## config.mk

```make
export PLATFORM = ihp-sg13g2
export DESIGN_NAME = lut_coeff_loader
export DESIGN_NICKNAME = d
export VERILOG_FILES = /design/src/rtl/lut_coeff_loader_pkg.sv /design/src/rtl/lut_coeff_loader_read_tag_pipe.sv /design/src/rtl/lut_coeff_loader.sv
export SDC_FILE = /design/constraint.sdc
export NUM_CORES = 1
export LEC_CHECK = 0
export ABC_CLOCK_PERIOD_IN_PS = 8100
export BUFFER_PORTS_ARGS = -buffer_cell sg13g2_buf_2
export CORE_ASPECT_RATIO = 1.2
export CORE_MARGIN = 25
export CORE_UTILIZATION = 44
export CTS_BUF_LIST = sg13g2_buf_16
export DETAILED_ROUTE_END_ITERATION = 8
export PLACE_DENSITY = 0.68
export SLEW_MARGIN = 20
export SYNTH_ARGS = -nofsm -noshare
export SYNTH_HDL_FRONTEND = slang
export SYNTH_SLANG_ARGS = --single-unit
```

## constraint.sdc

```tcl
create_clock -name clk -period 8.1 [get_ports clk]
set_clock_uncertainty 0.2 [all_clocks]
set_input_delay 1.62 -clock clk [delete_from_list [all_inputs] [get_ports clk]]
set_output_delay 1.62 -clock clk [all_outputs]
set_load 0.01 [all_outputs]
```

## src/rtl/lut_coeff_loader_pkg.sv

```systemverilog
// lut_coeff_loader_pkg: coefficient table geometry and loader state encoding
package lut_coeff_loader_pkg;
  localparam int LUT_BINS = 256;
  localparam int LUT_SEGMENTS = 14;
  localparam int LUT_DEPTH = LUT_BINS * LUT_SEGMENTS;
  localparam int LUT_ADDR_WIDTH = 12;
  typedef enum logic [1:0] {IDLE, LOAD, VERIFY, DONE} state_t;
endpackage

```

## src/rtl/lut_coeff_loader_read_tag_pipe.sv

```systemverilog
// lut_read_tag_pipe: LATENCY-deep shift register of read tags (d in, q out after LATENCY clocks)
module lut_read_tag_pipe #(
  parameter int LATENCY = 1,
  parameter int WIDTH = 2
) (
  input  logic             clk,
  input  logic             rst,
  input  logic [WIDTH-1:0] d,
  output logic [WIDTH-1:0] q
);
  logic [WIDTH-1:0] sr [LATENCY];
  always_ff @(posedge clk or posedge rst) begin
    if (rst) begin
      for (int i = 0; i < LATENCY; i++) sr[i] <= '0;
    end else begin
      sr[0] <= d;
      for (int i = 1; i < LATENCY; i++) sr[i] <= sr[i-1];
    end
  end
  assign q = sr[LATENCY-1];
endmodule

```

## src/rtl/lut_coeff_loader.sv

```systemverilog
// lut_coeff_loader: loads/verifies a coefficient memory from a valid/ready stream (start,in_*), then muxes the port to the pipeline (pipe_*); lut_* drive the memory; busy/table_valid/error/checksum report status
module lut_coeff_loader import lut_coeff_loader_pkg::*; #(
  parameter int DATA_WIDTH = 32,
  parameter int DEPTH = LUT_DEPTH,
  parameter int ADDR_WIDTH = LUT_ADDR_WIDTH,
  parameter int READ_LATENCY = 1
) (
  input  logic                  clk,
  input  logic                  rst,
  input  logic                  start,
  input  logic [DATA_WIDTH-1:0] in_data,
  input  logic                  in_valid,
  output logic                  in_ready,
  input  logic [ADDR_WIDTH-1:0] pipe_address,
  input  logic                  pipe_rden,
  output logic [DATA_WIDTH-1:0] pipe_q,
  output logic [ADDR_WIDTH-1:0] lut_address,
  output logic [DATA_WIDTH-1:0] lut_data,
  output logic                  lut_wren,
  output logic                  lut_rden,
  input  logic [DATA_WIDTH-1:0] lut_q,
  output logic                  busy,
  output logic                  table_valid,
  output logic                  error,
  output logic [DATA_WIDTH-1:0] checksum
);
  localparam logic [ADDR_WIDTH-1:0] LAST = ADDR_WIDTH'(DEPTH - 1);
  state_t state, state_nx;
  logic [ADDR_WIDTH-1:0] wr_ptr, rd_ptr, ld_address;
  logic [DATA_WIDTH-1:0] wsum, rsum, rsum_nx, ld_data;
  logic ld_wren, ld_rden, ld_last, rd_done, err;
  logic tag_valid, tag_last, accept, issue, finish, idle_or_done;
  assign idle_or_done = state == IDLE || state == DONE;
  assign accept = state == LOAD && in_valid;
  assign issue = state == VERIFY && !rd_done;
  assign finish = state == VERIFY && tag_valid && tag_last;
  assign rsum_nx = tag_valid ? rsum + lut_q : rsum;
  lut_read_tag_pipe #(.LATENCY(READ_LATENCY), .WIDTH(2)) u_tag (
    .clk(clk),
    .rst(rst),
    .d({ld_rden, ld_last}),
    .q({tag_valid, tag_last})
  );
  always_comb begin
    state_nx = state;
    case (state)
      IDLE, DONE: state_nx = start ? LOAD : state;
      LOAD: state_nx = (in_valid && wr_ptr == LAST) ? VERIFY : LOAD;
      VERIFY: state_nx = finish ? (rsum_nx == wsum ? DONE : IDLE) : VERIFY;
      default: state_nx = IDLE;
    endcase
  end
  always_ff @(posedge clk or posedge rst) begin
    if (rst) begin
      state <= IDLE;
      wr_ptr <= '0;
      rd_ptr <= '0;
      wsum <= '0;
      rsum <= '0;
      err <= 1'b0;
      rd_done <= 1'b0;
      ld_address <= '0;
      ld_data <= '0;
      ld_wren <= 1'b0;
      ld_rden <= 1'b0;
      ld_last <= 1'b0;
    end else begin
      state <= state_nx;
      ld_wren <= accept;
      ld_rden <= issue;
      ld_last <= issue && rd_ptr == LAST;
      if (accept) begin
        ld_address <= wr_ptr;
        ld_data <= in_data;
        wsum <= wsum + in_data;
        if (wr_ptr != LAST) wr_ptr <= wr_ptr + 1'b1;
      end else if (issue) begin
        ld_address <= rd_ptr;
        if (rd_ptr == LAST) rd_done <= 1'b1;
        else rd_ptr <= rd_ptr + 1'b1;
      end
      if (state == VERIFY) rsum <= rsum_nx;
      if (finish && rsum_nx != wsum) err <= 1'b1;
      if (start && idle_or_done) begin
        wr_ptr <= '0;
        rd_ptr <= '0;
        wsum <= '0;
        rsum <= '0;
        err <= 1'b0;
        rd_done <= 1'b0;
      end
    end
  end
  assign busy = !idle_or_done;
  assign in_ready = state == LOAD;
  assign table_valid = state == DONE;
  assign error = err;
  assign checksum = wsum;
  assign lut_address = busy ? ld_address : pipe_address;
  assign lut_rden = busy ? ld_rden : pipe_rden;
  assign lut_wren = busy && ld_wren;
  assign lut_data = ld_data;
  assign pipe_q = lut_q;
endmodule

```

# Yosys cells after proc, flatten, opt, wreduce, memory -nomap -nowiden
# Index checks and enable logic that the tools add are counted.
[totals] regBits=141
[classes] n_addsub=4 n_eq_ne=11 n_mux=27 n_reduce_logical=24
[op_table] operator="32-bit two-way mux" count=5
[op_table] operator="12-bit two-way mux" count=10
[op_table] operator="32-bit adder" count=2
[op_table] operator="32-bit == test" count=1
[op_table] operator="32-bit != test" count=1
[op_table] operator="12-bit by 1-bit adder with 12-bit output, second input constant" count=2
[op_table] operator="12-bit == test, second input constant" count=2
[op_table] operator="2-bit nonzero test" count=7
[op_table] operator="12-bit != test, second input constant" count=1
[op_table] operator="1-bit logical AND" count=9
[op_table] operator="2-bit two-way mux" count=4
[op_table] operator="1-bit two-way mux" count=7
[op_table] operator="2-bit one-hot mux with 3 select lines" count=1
[op_table] operator="3-bit AND reduction" count=2
[op_table] operator="2-bit == test, second input constant" count=2
[op_table] operator="2-bit by 1-bit != test with 1-bit output, second input constant" count=2
[op_table] operator="2-bit by 1-bit == test with 1-bit output, second input constant" count=1
[op_table] operator="1-bit logical NOT" count=2
[op_table] operator="2-bit logical NOT" count=1
[op_table] operator="2-bit != test, second input constant" count=1
[op_table] operator="2-bit AND reduction" count=1
[op_table] operator="2-bit OR reduction" count=1
[op_table] operator="1-bit logical OR" count=1

# Logic depth before layout (Yosys ltp)
# Gate-level depths: netlist (run 1).
[logic_depth] depth_word=6 mapped_depth=17

# Cells and area by module
# Synthesis (run 1) repeated with hierarchy kept, for this count alone.
[unflattened] hier_cells=1559 area_unflattened_um2=20704.8
[by_module_without_submodules] mod="lut_coeff_loader" n_inst=1 cells_each=1556 area_per_inst_um2=20599.6
[by_module_without_submodules] mod="lut_read_tag_pipe" n_inst=1 cells_each=3 area_per_inst_um2=105.2

# Worst setup path before layout (run 1)
# No wires, ideal clock.
[synth_path] path_kind="input-to-reg" startpoint="in lut_q[0]" endpoint="reg state[1]" setup_ns=0.128 t_arrival_ns=3.668 required_ns=7.772 slack_ns=4.104 stages=16 path_buffers=3 path_cell_list="buf_8 a22oi_1 or3_2 nand3_1 a221oi_1 o21ai_1 buf_4 a221oi_1 buf_2 mux2_1 a22oi_1 nand4_1 nor4_1 nand4_1 or4_1 o21ai_1"
[synth_between] elab_chain_cells=6
[synth_lines] item="start: declaration" line_no="lut_coeff_loader.sv:21" text="input logic [DATA_WIDTH-1:0] lut_q,"
[synth_lines] item="32-bit adder" line_no="lut_coeff_loader.sv:37" text="assign rsum_nx = tag_valid ? rsum + lut_q : rsum;"
[synth_lines] item="32-bit two-way mux" line_no="lut_coeff_loader.sv:37"
[synth_lines] item="32-bit == test" line_no="lut_coeff_loader.sv:49" text="VERIFY: state_nx = finish ? (rsum_nx == wsum ? DONE : IDLE) : VERIFY;"
[synth_lines] item="2-bit two-way mux (2 in series)" line_no="lut_coeff_loader.sv:49"
[synth_lines] item="2-bit one-hot mux with 3 select lines" line_no="lut_coeff_loader.sv:46" text="case (state)"
[synth_lines] item="end signal: assignment" line_no="lut_coeff_loader.sv:68" text="state <= state_nx;"
[synth_lines] item="end: declaration" line_no="lut_coeff_loader.sv:28" text="state_t state, state_nx;"
# No other way between the ends.
# A chain may end at the register's enable or synchronous reset.

# Worst setup path after layout (run 1)
# Ends and elaborated chain as after synthesis.

==> summary.txt, run 1 <==
Run
  • Max cap viols: 0

Layout
  • Multi-input gate area: 11800 µm²
  • Fin nets: 1795
  • Commonest non-fill, non-tap cell in the layout: buf_2
  • Fraction of layout cells with a size suffix above 1: 14.3%
  • Final std cells w/o fill: 1725
  • N_diodes: 0
  • Synth-to-Final Area Change: 17.1%
  • Fillcell total: 2693
  • Register Area: 6910 µm²
  • Most frequent cells in the layout: 194 x buf_2, 168 x o21ai_1, 163 x nand2_1

Yosys
  • Cell Area, Synth: 20500 µm²
  • Top cell type by total area after synthesis: dfrbpq_1
  • Sequential share of the synthesized area: 33.8%
  • Post-synthesis register bit count: 141
  • Post-Syn Nets: 1624
  • Yosys warnings: 1
  • Syn Area/Cell: 13.3 µm²
  • Synth top area share: 33.8%
  • Syn Inst Count: 1543
  • Distinct cells, synth: 33
  • Ranking of synthesized cells by area: dfrbpq_1 34%, o21ai_1 7.5%, buf_1 6.3%, xnor2_1 5.9%, nand2_1 5.8%

Floorplan
  • Core region area: 46000 µm²
  • N_taps: 0
  • Boundary Pins: 195
  • Std cell rows: 62
  • Chip width: 247 µm
  • Die H: 286 µm
  • Die ar.: 70600 µm²
  • Initial Utilization: 44.4%

Placed design
  • GPL Wtd Cong: 0.540
  • Post-DP HPWL: 40000 µm
  • Dpl cells: 1662
  • Number of port buffers: 194
  • Post-Place Setup Slack: 3.36 ns

Hold path
  • HP Class: reg2reg
  • Hold Startpoint: ld_rden
  • Hold Path End: u_tag.q[1]
  • Hold Path Depth: 0

Setup path
  • Reg2Reg Launch Point: rsum[1]
  • Critical path arrival: 4.47 ns
  • Worst path slowest cell: a221oi_1
  • Buf/Inv on CP: 1
  • Crit Reg-Reg Endpoint: state[1]
  • Setup Crit Path Kind: in2reg
  • Critical Path RT: 8.06 ns
  • CP max stage delay: 0.54 ns
  • Top delay family on crit path: compound AO/OA/AOI/OAI gates
  • CP Max Fanout: 8
  • R2r setup slk: 4.76 ns
  • Startpoint types: primary input
  • Worst-path cell chain: buf_2, a22oi_1, or3_2, nand3_1, a221oi_1, o21ai_1, a221oi_1, mux2_1, a22oi_1, nand4_1, nor4_1, nand4_1, or4_1, o21ai_1
  • Crit path capture type: flop
  • R2R cell count: 13

STA
  • Max-slew violations: 0
  • Worst-margin pin slew: 0.588 ns
  • Total negative setup slack: 0 ns
  • Period utilization: 55.8%
  • Final Critical Period: 4.52 ns
  • Max-fanout violation count: 1
  • Final Hold Vio Count: 0
  • RSZ-0062 raised after global routing: no
  • Final WS setup: 3.58 ns
  • Final setup viols: 0
  • Worst slew margin: 76.6%
  • FMAX: 221 MHz

Power and ir drop
  • Worst ir drop on vdd: 2.07 mV
  • Power Dens Cells: 133 nW/µm²
  • Tot Pwr: 3.19 mW
  • Leakage Power: 1520 nW

Route
  • Vias: 11200
  • Vias per inst: 6.49
  • Residual DRC count: 0
  • Total wire length: 49500 µm
  • First-pass DRT Iterations: 4
  • Detail Route Antenna Nets: 0
  • Per-cell routed wire length: 28.7 µm
  • Initial DRC Count: 680

Clock network
  • CTS H-tree lvls: 5
  • Clock slew at reported path FFs: 0.02 ns
  • Clock Tree Buf Depth: 3
  • Worst skew pair latency: 0.29 ns
  • CTS resizes: 0
  • CTS buffer count: 49
  • CTS sink count: 141
  • CTS tree: built
  • Hold buffers post-CTS: 1
  • Post-CTS Setup Inserts: 0
  • CTS Root Cell: buf_16

Global routing
  • Global-route wire length before repair: 74700 µm
  • GR Overflow Total: 0
  • Gr usage total: 9.06%
  • Pin count of the biggest net entering global routing: 17
  • Vias in the first global route: 10600
  • Initial antenna violation count: 0

Run status
  • Failing checks: max-fanout violations
  • Status: complete, but fails checks
==> report_power, final <==
part | total [mW] | switching, mW | internal [mW]
clock network | 1.19 | 0.314 | 0.880
registers | 1.24 | 0.128 | 1.11
logic | 0.759 | 0.426 | 0.333
==> metal layers <==
layer / routed length (µm) / part of all wire [%] / track usage (%)
Metal2: 25700 / 52 / 23.2
Metal3: 21300 / 43 / 13.7
Metal4: 2490 / 5.0 / 0.376
Metal5: 17 / 0.034 / 0
==> layout make-up <==
| cell class | count | area share, % |
|---|---|---|
| inverter | 65 | 1.48 |
| multi-input combinational | 1156 | 49.5 |
| timing repair buffer | 301 | 10.6 |
| sequential | 141 | 28.8 |
| clock inverter | 13 | 0.295 |
| clock buffer | 49 | 9.28 |
==> stage by stage <==
| step | util (%) | cell area, µm² | hold WS (ns) |
|---|---|---|---|
| CTS | 52.1 | 23900 | 0.0167 |
| global route | 52.1 | 23900 | 0.0215 |
| global placement | 47.0 | 21600 | -0.0154 |
| detailed placement | 47.0 | 21600 | -0.0115 |
| finish | 52.1 | 23900 | 0.0158 |
| floorplan | - | 20500 | -0.0164 |
==> sequential cells by signal, summed over array words and instances, names as in the netlist <==
| name | count |
|---|---|
| checksum | 32 |
| rd_ptr | 12 |
| state | 2 |
| rsum | 32 |
| ld_rden | 1 |
| ld_address | 12 |
| wr_ptr | 12 |
| ld_wren | 1 |
| ld_last | 1 |
| error | 1 |
| u_tag.q | 2 |
| rd_done | 1 |
| lut_data | 32 |
==> cells in the mapped netlist, drive strengths merged <==
library cell / number
a21o: 50
a21oi: 92
a221oi: 24
a22oi: 27
and2: 31
and3: 12
and4: 7
buf: 181
dfrbpq: 141
inv: 65
mux2: 54
mux4: 2
nand2: 163
nand2b: 12
nand3: 47
nand3b: 6
nand4: 36
nor2: 145
nor2b: 25
nor3: 57
nor4: 14
o21ai: 168
or2: 32
or3: 12
or4: 3
xnor2: 83
xor2: 54
==> how the worst max path moves through the flow <==
stage | start | to | slack [ns] | depth (start not counted)
floorplan | rst | checksum[0] | 3.67 | 1
global placement | lut_q[0] | state[0] | 3.44 | 14
detailed placement | lut_q[0] | state[0] | 3.36 | 14
CTS | lut_q[0] | state[1] | 3.67 | 14
global route | lut_q[0] | state[1] | 3.33 | 14
finish | lut_q[0] | state[1] | 3.58 | 14
==> cell families after synthesis <==
kind of cell	synth area share, %
AND/OR/NAND/NOR	25.2
AO/OA/AOI/OAI	17.8
flip-flops	33.8
buffers and inverters	8.29
multiplexers	5.16
XOR/XNOR	9.72
Note: power is estimated with default switching activity, not from simulation.
==> run 2, diff against run 1 <==
--- a/config.mk
+++ b/config.mk
@@ -5,14 +5,15 @@
 export SDC_FILE = /design/constraint.sdc
 export NUM_CORES = 1
 export LEC_CHECK = 0
-export ABC_CLOCK_PERIOD_IN_PS = 8100
+export ABC_AREA = 1
+export ABC_CLOCK_PERIOD_IN_PS = 4380
 export BUFFER_PORTS_ARGS = -buffer_cell sg13g2_buf_2
 export CORE_ASPECT_RATIO = 1.2
 export CORE_MARGIN = 25
 export CORE_UTILIZATION = 44
 export CTS_BUF_LIST = sg13g2_buf_16
 export DETAILED_ROUTE_END_ITERATION = 8
-export PLACE_DENSITY = 0.68
+export PLACE_DENSITY = 0.7
 export SLEW_MARGIN = 20
 export SYNTH_ARGS = -nofsm -noshare
 export SYNTH_HDL_FRONTEND = slang
==> constraint.sdc (replaced) <==
create_clock -name clk -period 4.38 [get_ports clk]
set_clock_uncertainty 0.2 [all_clocks]
set_input_delay 0.876 -clock clk [delete_from_list [all_inputs] [get_ports clk]]
set_output_delay 0.876 -clock clk [all_outputs]
set_load 0.01 [all_outputs]
==> run 2 against run 1 <==
Effect of this change:
- the run still ends with max-fanout violations unresolved
- critical path depth grew 22
- power grew 100%
- area after synthesis shrank 16%
- combinational power grew to 2.5 times the previous value
- die area shrank 13%
- wire length shrank 18%
- worst hold slack gained 0.026 ns
- via count shrank 17%
- largest power group unchanged
==> summary.txt, run 2 <==
Run status
  • Status: complete, but fails checks (unchanged)
  • Failing checks: max-fanout violations (unchanged)

Power and ir drop
  • Tot Pwr: 6.53 mW (was 3.19 mW)
  • Worst ir drop on vdd: 5.82 mV (was 2.07 mV)
  • Leakage Power: 1190 nW (was 1520 nW)
  • Power Dens Cells: 307 nW/µm² (was 133 nW/µm²)

Yosys
  • Post-synthesis register bit count: 141 (unchanged)
  • Primary FF master, synth: dfrbpq_1 (unchanged)
  • Count leader, synth: nand2_1 (was buf_1)
  • Ranking of synthesized cells by area: dfrbpq_1 40%, nand2_1 14%, o21ai_1 8.2%, inv_1 6.5%, nor2_1 5.0% (was dfrbpq_1 34%, o21ai_1 7.5%, buf_1 6.3%, xnor2_1 5.9%, nand2_1 5.8%)
  • Yosys warnings: 1 (unchanged)
  • Syn Inst Count: 1377 (was 1543)
  • Synth top area share: 40.1% (was 33.8%)
  • Post-Syn Nets: 1458 (was 1624)
  • Sequential share of the synthesized area: 40.1% (was 33.8%)
  • Cell Area, Synth: 17200 µm² (was 20500 µm²)
  • Syn Area/Cell: 12.5 µm² (was 13.3 µm²)
  • Top cell type by total area after synthesis: dfrbpq_1 (unchanged)
  • Post-synth top cells: 325 x nand2_1, 205 x inv_1, 156 x o21ai_1, 141 x dfrbpq_1, 118 x nor2_1 (was 177 x buf_1, 168 x o21ai_1, 163 x nand2_1, 144 x nor2_1, 141 x dfrbpq_1)
  • Distinct cells, synth: 32 (was 33)

STA
  • Worst-margin pin slew: 0.322 ns (was 0.588 ns)
  • RSZ-0062 raised after global routing: no (unchanged)
  • Hold slack: 0.0419 ns (was 0.0158 ns)
  • Final Critical Period: 3.78 ns
  • Period utilization: 86.3%
  • Max-fanout violation count: 1 (unchanged)
  • Max-slew violations: 0 (unchanged)
  • FMAX: 264 MHz
  • Total negative setup slack: 0 ns (unchanged)
  • Final Hold Vio Count: 0 (unchanged)
  • Worst slew margin: 87.2% (was 76.6%)
  • Final setup viols: 0 (unchanged)

Layout
  • Finished Core Util: 55.8% (was 52.1%)
  • N_diodes: 0 (unchanged)
  • Synth-to-Final Area Change: 23.3% (was 17.1%)
  • Final instance area: 21200 µm² (was 23900 µm²)
  • Fillcell total: 2190 (was 2693)
  • Commonest non-fill, non-tap cell in the layout: nand2_1 (was buf_2)
  • Fraction of layout cells with a size suffix above 1: 19.4% (was 14.3%)
  • Fin nets: 1707 (was 1795)
  • Most frequent cells in the layout: 325 x nand2_1, 218 x inv_1, 194 x buf_2 (was 194 x buf_2, 168 x o21ai_1, 163 x nand2_1)

Floorplan
  • Chip width: 231 µm (was 247 µm)
  • Core region area: 38100 µm² (was 46000 µm²)
  • Die H: 267 µm (was 286 µm)
  • Initial Utilization: 45.2% (was 44.4%)
  • Std cell rows: 56 (was 62)
  • N_taps: 0 (unchanged)
  • Boundary Pins: 195 (unchanged)
  • Die ar.: 61500 µm² (was 70600 µm²)

Clock network
  • CTS sink count: 141 (unchanged)
  • Post-CTS Setup Inserts: 0 (unchanged)
  • CTS Root Cell: buf_16 (unchanged)
  • CTS H-tree lvls: 5 (unchanged)
  • CTS buffer count: 49 (unchanged)
  • Worst skew pair latency: 0.29 ns (about the same)
  • Clock Tree Buf Depth: 3 (unchanged)
  • Clock slew at reported path FFs: 0.02 ns (about the same)
  • CTS tree: built (unchanged)

Setup path
  • Reg2Reg Launch Point: rsum[0] (was rsum[1])
  • Startpoint types: primary input (unchanged)
  • Worst path slowest cell: o21ai_1 (was a221oi_1)
  • CP Max Fanout: 4 (was 8)
  • R2r setup slk: 1.07 ns (was 4.76 ns)
  • Crit Reg-Reg Endpoint: state[0] (was state[1])
  • R2R cell count: 35 (was 13)
  • Critical Path RT: 4.35 ns (was 8.06 ns)
  • Setup Crit Path Kind: in2reg (unchanged)
  • Most frequent CP cell: nand2_1
  • CP max stage delay: 0.18 ns (was 0.54 ns)
  • Crit path capture type: flop (unchanged)
  • Critical path arrival: 3.75 ns (was 4.47 ns)

Route
  • Per-cell routed wire length: 24.8 µm (was 28.7 µm)
  • First-pass DRT Iterations: 5 (was 4)
  • Residual DRC count: 0 (unchanged)
  • Detail Route Antenna Nets: 0 (unchanged)
  • Initial DRC Count: 539 (was 680)
  • Total wire length: 40600 µm (was 49500 µm)
  • Vias per inst: 5.69 (was 6.49)
  • Vias: 9319 (was 11200)

Placed design
  • Area after DPL: 18900 µm² (was 21600 µm²)
  • Post-DP HPWL: 32600 µm (was 40000 µm)
  • Number of port buffers: 194 (unchanged)
  • GPL Wtd Cong: 0.524 (was 0.540)

Global routing
  • Initial antenna violation count: 0 (unchanged)
  • Vias in the first global route: 9304 (was 10600)
  • Global-route wire length before repair: 62700 µm (was 74700 µm)
  • GR Overflow Total: 0 (unchanged)
  • Pin count of the biggest net entering global routing: 17 (unchanged)
  • Gr usage total: 8.64% (was 9.06%)

Hold path
  • Hold Path End: u_tag.q[1] (unchanged)
  • Hold Path Depth: 0 (unchanged)
  • HP Class: reg2reg (unchanged)
  • Hold Startpoint: ld_rden (unchanged)

Run
  • Max cap viols: 0 (unchanged)
[run 2: through the flow]
step	instances	setup slack, ns
2_1_floorplan	1377	0.690
3_3_place_gp	1574	0.408
3_5_place_dp	1574	0.330
4_1_cts	1637	0.625
5_1_grt	1637	0.291
6_report	1637	0.599
[run 2: cells by family after synthesis]
logic type             count (synthesis)  share of synthesized area [%]
AND/OR/NAND/NOR                      669                           31.9
buffers and inverters                271                           9.73
flip-flops                           141                           40.1
XOR/XNOR                              54                           4.55
AO/OA/AOI/OAI                        226                           12.1
multiplexers                          16                           1.68
[run 2: power breakdown]
part | total, mW | internal (mW) | switching, mW
clock | 2.20 | 1.63 | 0.577
combinational | 1.90 | 0.763 | 1.14
sequential | 2.42 | 2.23 | 0.186
total | 6.53 | 4.62 | 1.90
[run 2: routing by layer]
| layer | wire length [µm] | vias to the layer above | track usage [%] | share of wire, % |
|---|---|---|---|---|
| Metal1 | - | 4930 | - | - |
| Metal2 | 22600 | 4231 | 22.2 | 56 |
| Metal3 | 17000 | 153 | 13.2 | 42 |
| Metal4 | 996 | 5 | 0.160 | 2.5 |
| Metal5 | 11 | - | 0 | 0.027 |
[run 2: worst max-delay path by stage]
stage | startpoint | to | slack, ns | depth (start not counted)
after detailed placement | lut_q[0] | state[0] | 0.33 | 36
final | lut_q[0] | state[0] | 0.60 | 36
after global routing | in_data[1] | checksum[30] | 0.29 | 37
after floorplan | rst | checksum[0] | 0.69 | 1
after global placement | lut_q[0] | state[0] | 0.41 | 35
after CTS | lut_q[0] | state[0] | 0.63 | 36
[run 2: critical path: cells and delay by family]
kind / cells / cell delay (ns)
XOR/XNOR: 1 / 0.11
AND/OR/NAND/NOR: 31 / 2.21
AO/OA/AOI/OAI: 3 / 0.43
buffers and inverters: 1 / 0.08
[run 2: cell type report]
class                           instances  area (µm²)  area share [%]
Inverter                              206        1120            5.29
Multi-Input combinational cell        965        8650            40.7
Timing Repair Buffer                  263        2270            10.7
Sequential cell                       141        6910            32.5
Clock inverter                         13        70.8           0.333
Clock buffer                           49        2220            10.5
[run 2: what timing repair did]
action                                 4_1_cts  5_1_grt
setup endpoints to repair                    0        0
endpoints found under the hold margin        1        0
resized for setup                            0        0
hold buffers                                 1        0
==> run 3, diff against run 2 <==
--- a/config.mk
+++ b/config.mk
@@ -6,14 +6,14 @@
 export NUM_CORES = 1
 export LEC_CHECK = 0
 export ABC_AREA = 1
-export ABC_CLOCK_PERIOD_IN_PS = 4380
+export ABC_CLOCK_PERIOD_IN_PS = 3400
 export BUFFER_PORTS_ARGS = -buffer_cell sg13g2_buf_2
 export CORE_ASPECT_RATIO = 1.2
 export CORE_MARGIN = 25
 export CORE_UTILIZATION = 44
 export CTS_BUF_LIST = sg13g2_buf_16
 export DETAILED_ROUTE_END_ITERATION = 8
-export PLACE_DENSITY = 0.7
+export PLACE_DENSITY = 0.72
 export SLEW_MARGIN = 20
 export SYNTH_ARGS = -nofsm -noshare
 export SYNTH_HDL_FRONTEND = slang
==> constraint.sdc (replaced) <==
create_clock -name clk -period 3.4 [get_ports clk]
set_clock_uncertainty 0.2 [all_clocks]
set_input_delay 0.68 -clock clk [delete_from_list [all_inputs] [get_ports clk]]
set_output_delay 0.68 -clock clk [all_outputs]
set_load 0.01 [all_outputs]
==> run 3 against run 2 <==
Effect of this change:
- the flow finishes with violations (max-fanout violations, negative setup slack)
- global-route usage up 0.32 points
- clock power grew 29%
- die area unchanged
- power grew 36%
- combinational power rose by 55%
- sequential cell count stayed put
- clock-buffer cell count is the same
- critical path type unchanged
- largest power group unchanged
- highest routed layer is now Metal4
==> summary.txt, run 3 (synthesis results as in run 2) <==
Power and ir drop
  • Tot Pwr: 8.91 mW (was 6.53 mW)
  • Power Dens Cells: 392 nW/µm² (was 307 nW/µm²)
  • Leakage Power: 1120 nW (was 1190 nW)
  • Worst ir drop on vdd: 16.7 mV (was 5.82 mV)

Layout
  • Most frequent cells in the layout: 295 x nand2_1, 233 x buf_1, 217 x inv_1 (was 325 x nand2_1, 218 x inv_1, 194 x buf_2)
  • N_diodes: 0 (unchanged)
  • Fin nets: 1875 (was 1707)
  • Fillcell total: 2094 (was 2190)
  • Synth-to-Final Area Change: 31.9% (was 23.3%)
  • Register Area: 6910 µm² (unchanged)
  • Final instance area: 22700 µm² (was 21200 µm²)
  • Commonest non-fill, non-tap cell in the layout: nand2_1 (unchanged)
  • Fraction of layout cells with a size suffix above 1: 20.4% (was 19.4%)
  • Multi-input gate area: 8830 µm² (was 8650 µm²)
  • Final std cells w/o fill: 1805 (was 1637)

Setup path
  • Worst path slowest cell: o21ai_1 (unchanged)
  • Crit path capture type: flop (unchanged)
  • Most frequent CP cell: buf_1 (was nand2_1)
  • CP Max Fanout: 3 (was 4)
  • Crit path from: lut_q[0] (unchanged)
  • CP max stage delay: 0.17 ns (was 0.18 ns)
  • Reg2Reg Launch Point: rsum[1] (was rsum[0])
  • Critical Path RT: 3.36 ns (was 4.35 ns)
  • Startpoint types: primary input (unchanged)
  • Setup Crit Path Kind: in2reg (unchanged)
  • Critical path arrival: 3.43 ns (was 3.75 ns)

Clock network
  • CTS Root Cell: buf_16 (unchanged)
  • Clock Tree Buf Depth: 3 (unchanged)
  • CTS tree: built (unchanged)
  • CTS buffer count: 49 (unchanged)
  • CTS sink count: 141 (unchanged)
  • Clock slew at reported path FFs: 0.02 ns (about the same)
  • Hold buffers post-CTS: 0 (was 1)
  • Worst skew pair latency: 0.29 ns (about the same)
  • CTS H-tree lvls: 5 (unchanged)

Hold path
  • HP Class: reg2reg (unchanged)
  • Hold Startpoint: ld_last (was ld_rden)

Placed design
  • Dpl cells: 1678 (was 1574)
  • Post-DP HPWL: 33400 µm (was 32600 µm)
  • Number of port buffers: 194 (unchanged)
  • Area after DPL: 19700 µm² (was 18900 µm²)
  • GPL Wtd Cong: 0.530 (was 0.524)

STA
  • Final Hold Vio Count: 0 (unchanged)
  • Worst slew margin: 84.2% (was 87.2%)
  • Worst-margin pin slew: 0.396 ns (was 0.322 ns)
  • Final WS setup: -0.0626 ns (was 0.599 ns)
  • RSZ-0062 raised after global routing: yes (was no)
  • Final setup viols: 7 (was 0)
  • FMAX: 289 MHz
  • Final Critical Period: 3.46 ns
  • Period utilization: 102%
  • Max-slew violations: 0 (unchanged)
  • Total negative setup slack: -0.187 ns (was 0 ns)
  • Max-fanout violation count: 1 (unchanged)

Floorplan
  • Std cell rows: 56 (unchanged)
  • Core region area: 38100 µm² (unchanged)
  • Die H: 267 µm (unchanged)
  • Initial Utilization: 45.2% (unchanged)
  • Die ar.: 61500 µm² (unchanged)
  • Boundary Pins: 195 (unchanged)
  • N_taps: 0 (unchanged)
  • Chip width: 231 µm (unchanged)

Route
  • Total wire length: 42800 µm (was 40600 µm)
  • Wl on Metal2: 23600 µm (was 22600 µm)
  • Vias: 10000 (was 9319)
  • Metal3 wire len: 17100 µm (was 17000 µm)
  • Initial DRC Count: 587 (was 539)
  • Per-cell routed wire length: 23.7 µm (was 24.8 µm)
  • Detail Route Antenna Nets: 0 (unchanged)
  • Metal4 routed WL: 2000 µm (was 996 µm)
  • Vias per inst: 5.54 (was 5.69)
  • Top sig layer: Metal4 (was Metal5)
  • Residual DRC count: 0 (unchanged)
  • First-pass DRT Iterations: 5 (unchanged)

Run status
  • Failing checks: max-fanout violations, negative setup slack (was max-fanout violations)
  • Status: complete, but fails checks (unchanged)

Global routing
  • Vias in the first global route: 9537 (was 9304)
  • Pin count of the biggest net entering global routing: 17 (unchanged)
  • Gr usage total: 8.96% (was 8.64%)
  • GR Overflow Total: 0 (unchanged)
  • Initial antenna violation count: 0 (unchanged)
  • Global-route wire length before repair: 65200 µm (was 62700 µm)

Run
  • Max cap viols: 0 (unchanged)
[run 3: worst paths after layout]
path                            cells after the start  slack (ns)            to
worst min register to register                      0      0.0003    u_tag.q[0]
max in group asynchronous                           5        1.74  checksum[28]
worst max register to register                     37        0.15      rsum[18]
worst min-delay path                                0      0.0003    u_tag.q[0]
worst max-delay path                               38       -0.06      rsum[18]
min in group asynchronous                           2        0.44   checksum[0]
[run 3: area by class of cell]
cell class / instances / area share (%)
clock buffers: 49 / 9.78
repair buffers: 431 / 15.7
inverters: 206 / 4.95
flip-flops and latches: 141 / 30.4
multi-input cells: 965 / 38.8
clock inverters: 13 / 0.311
[run 3: metrics by stage]
step	util, %	hold slack [ns]	worst slack [ns]
after detailed placement	51.7	-0.00389	-0.337
after floorplan	-	-0.0164	0.0843
after CTS	58.6	0.00651	-0.00520
final	59.6	0.000289	-0.0626
after global placement	51.7	-0.0160	-0.324
after global routing	59.6	0.00809	-0.330
[run 3: critical path, delay by kind of cell]
| family | cells | cell delay, ns |
|---|---|---|
| AOI/OAI and AO/OA | 3 | 0.30 |
| buffers and inverters | 16 | 1.02 |
| xor gates and xnor gates | 1 | 0.13 |
| and+or+nand+nor | 18 | 1.30 |
[run 3: report_power, final]
part | total, mW | internal, mW | switching [mW]
combinational | 2.95 | 1.28 | 1.68
sequential | 3.11 | 2.88 | 0.234
clock | 2.84 | 2.10 | 0.746
[run 3: per-layer routing]
metal	vias up	track usage (%)
Metal5	-	0
Metal4	0	0.202
Metal3	277	13.1
Metal2	4480	23.6
Metal1	5249	-
[run 3: what timing repair did]
action	4_1_cts	5_1_grt
setup buffers	38	30
endpoints found under the hold margin	0	0
setup endpoints to repair	4	12
pin swaps	23	22
resized for setup	17	36
cloned	0	0
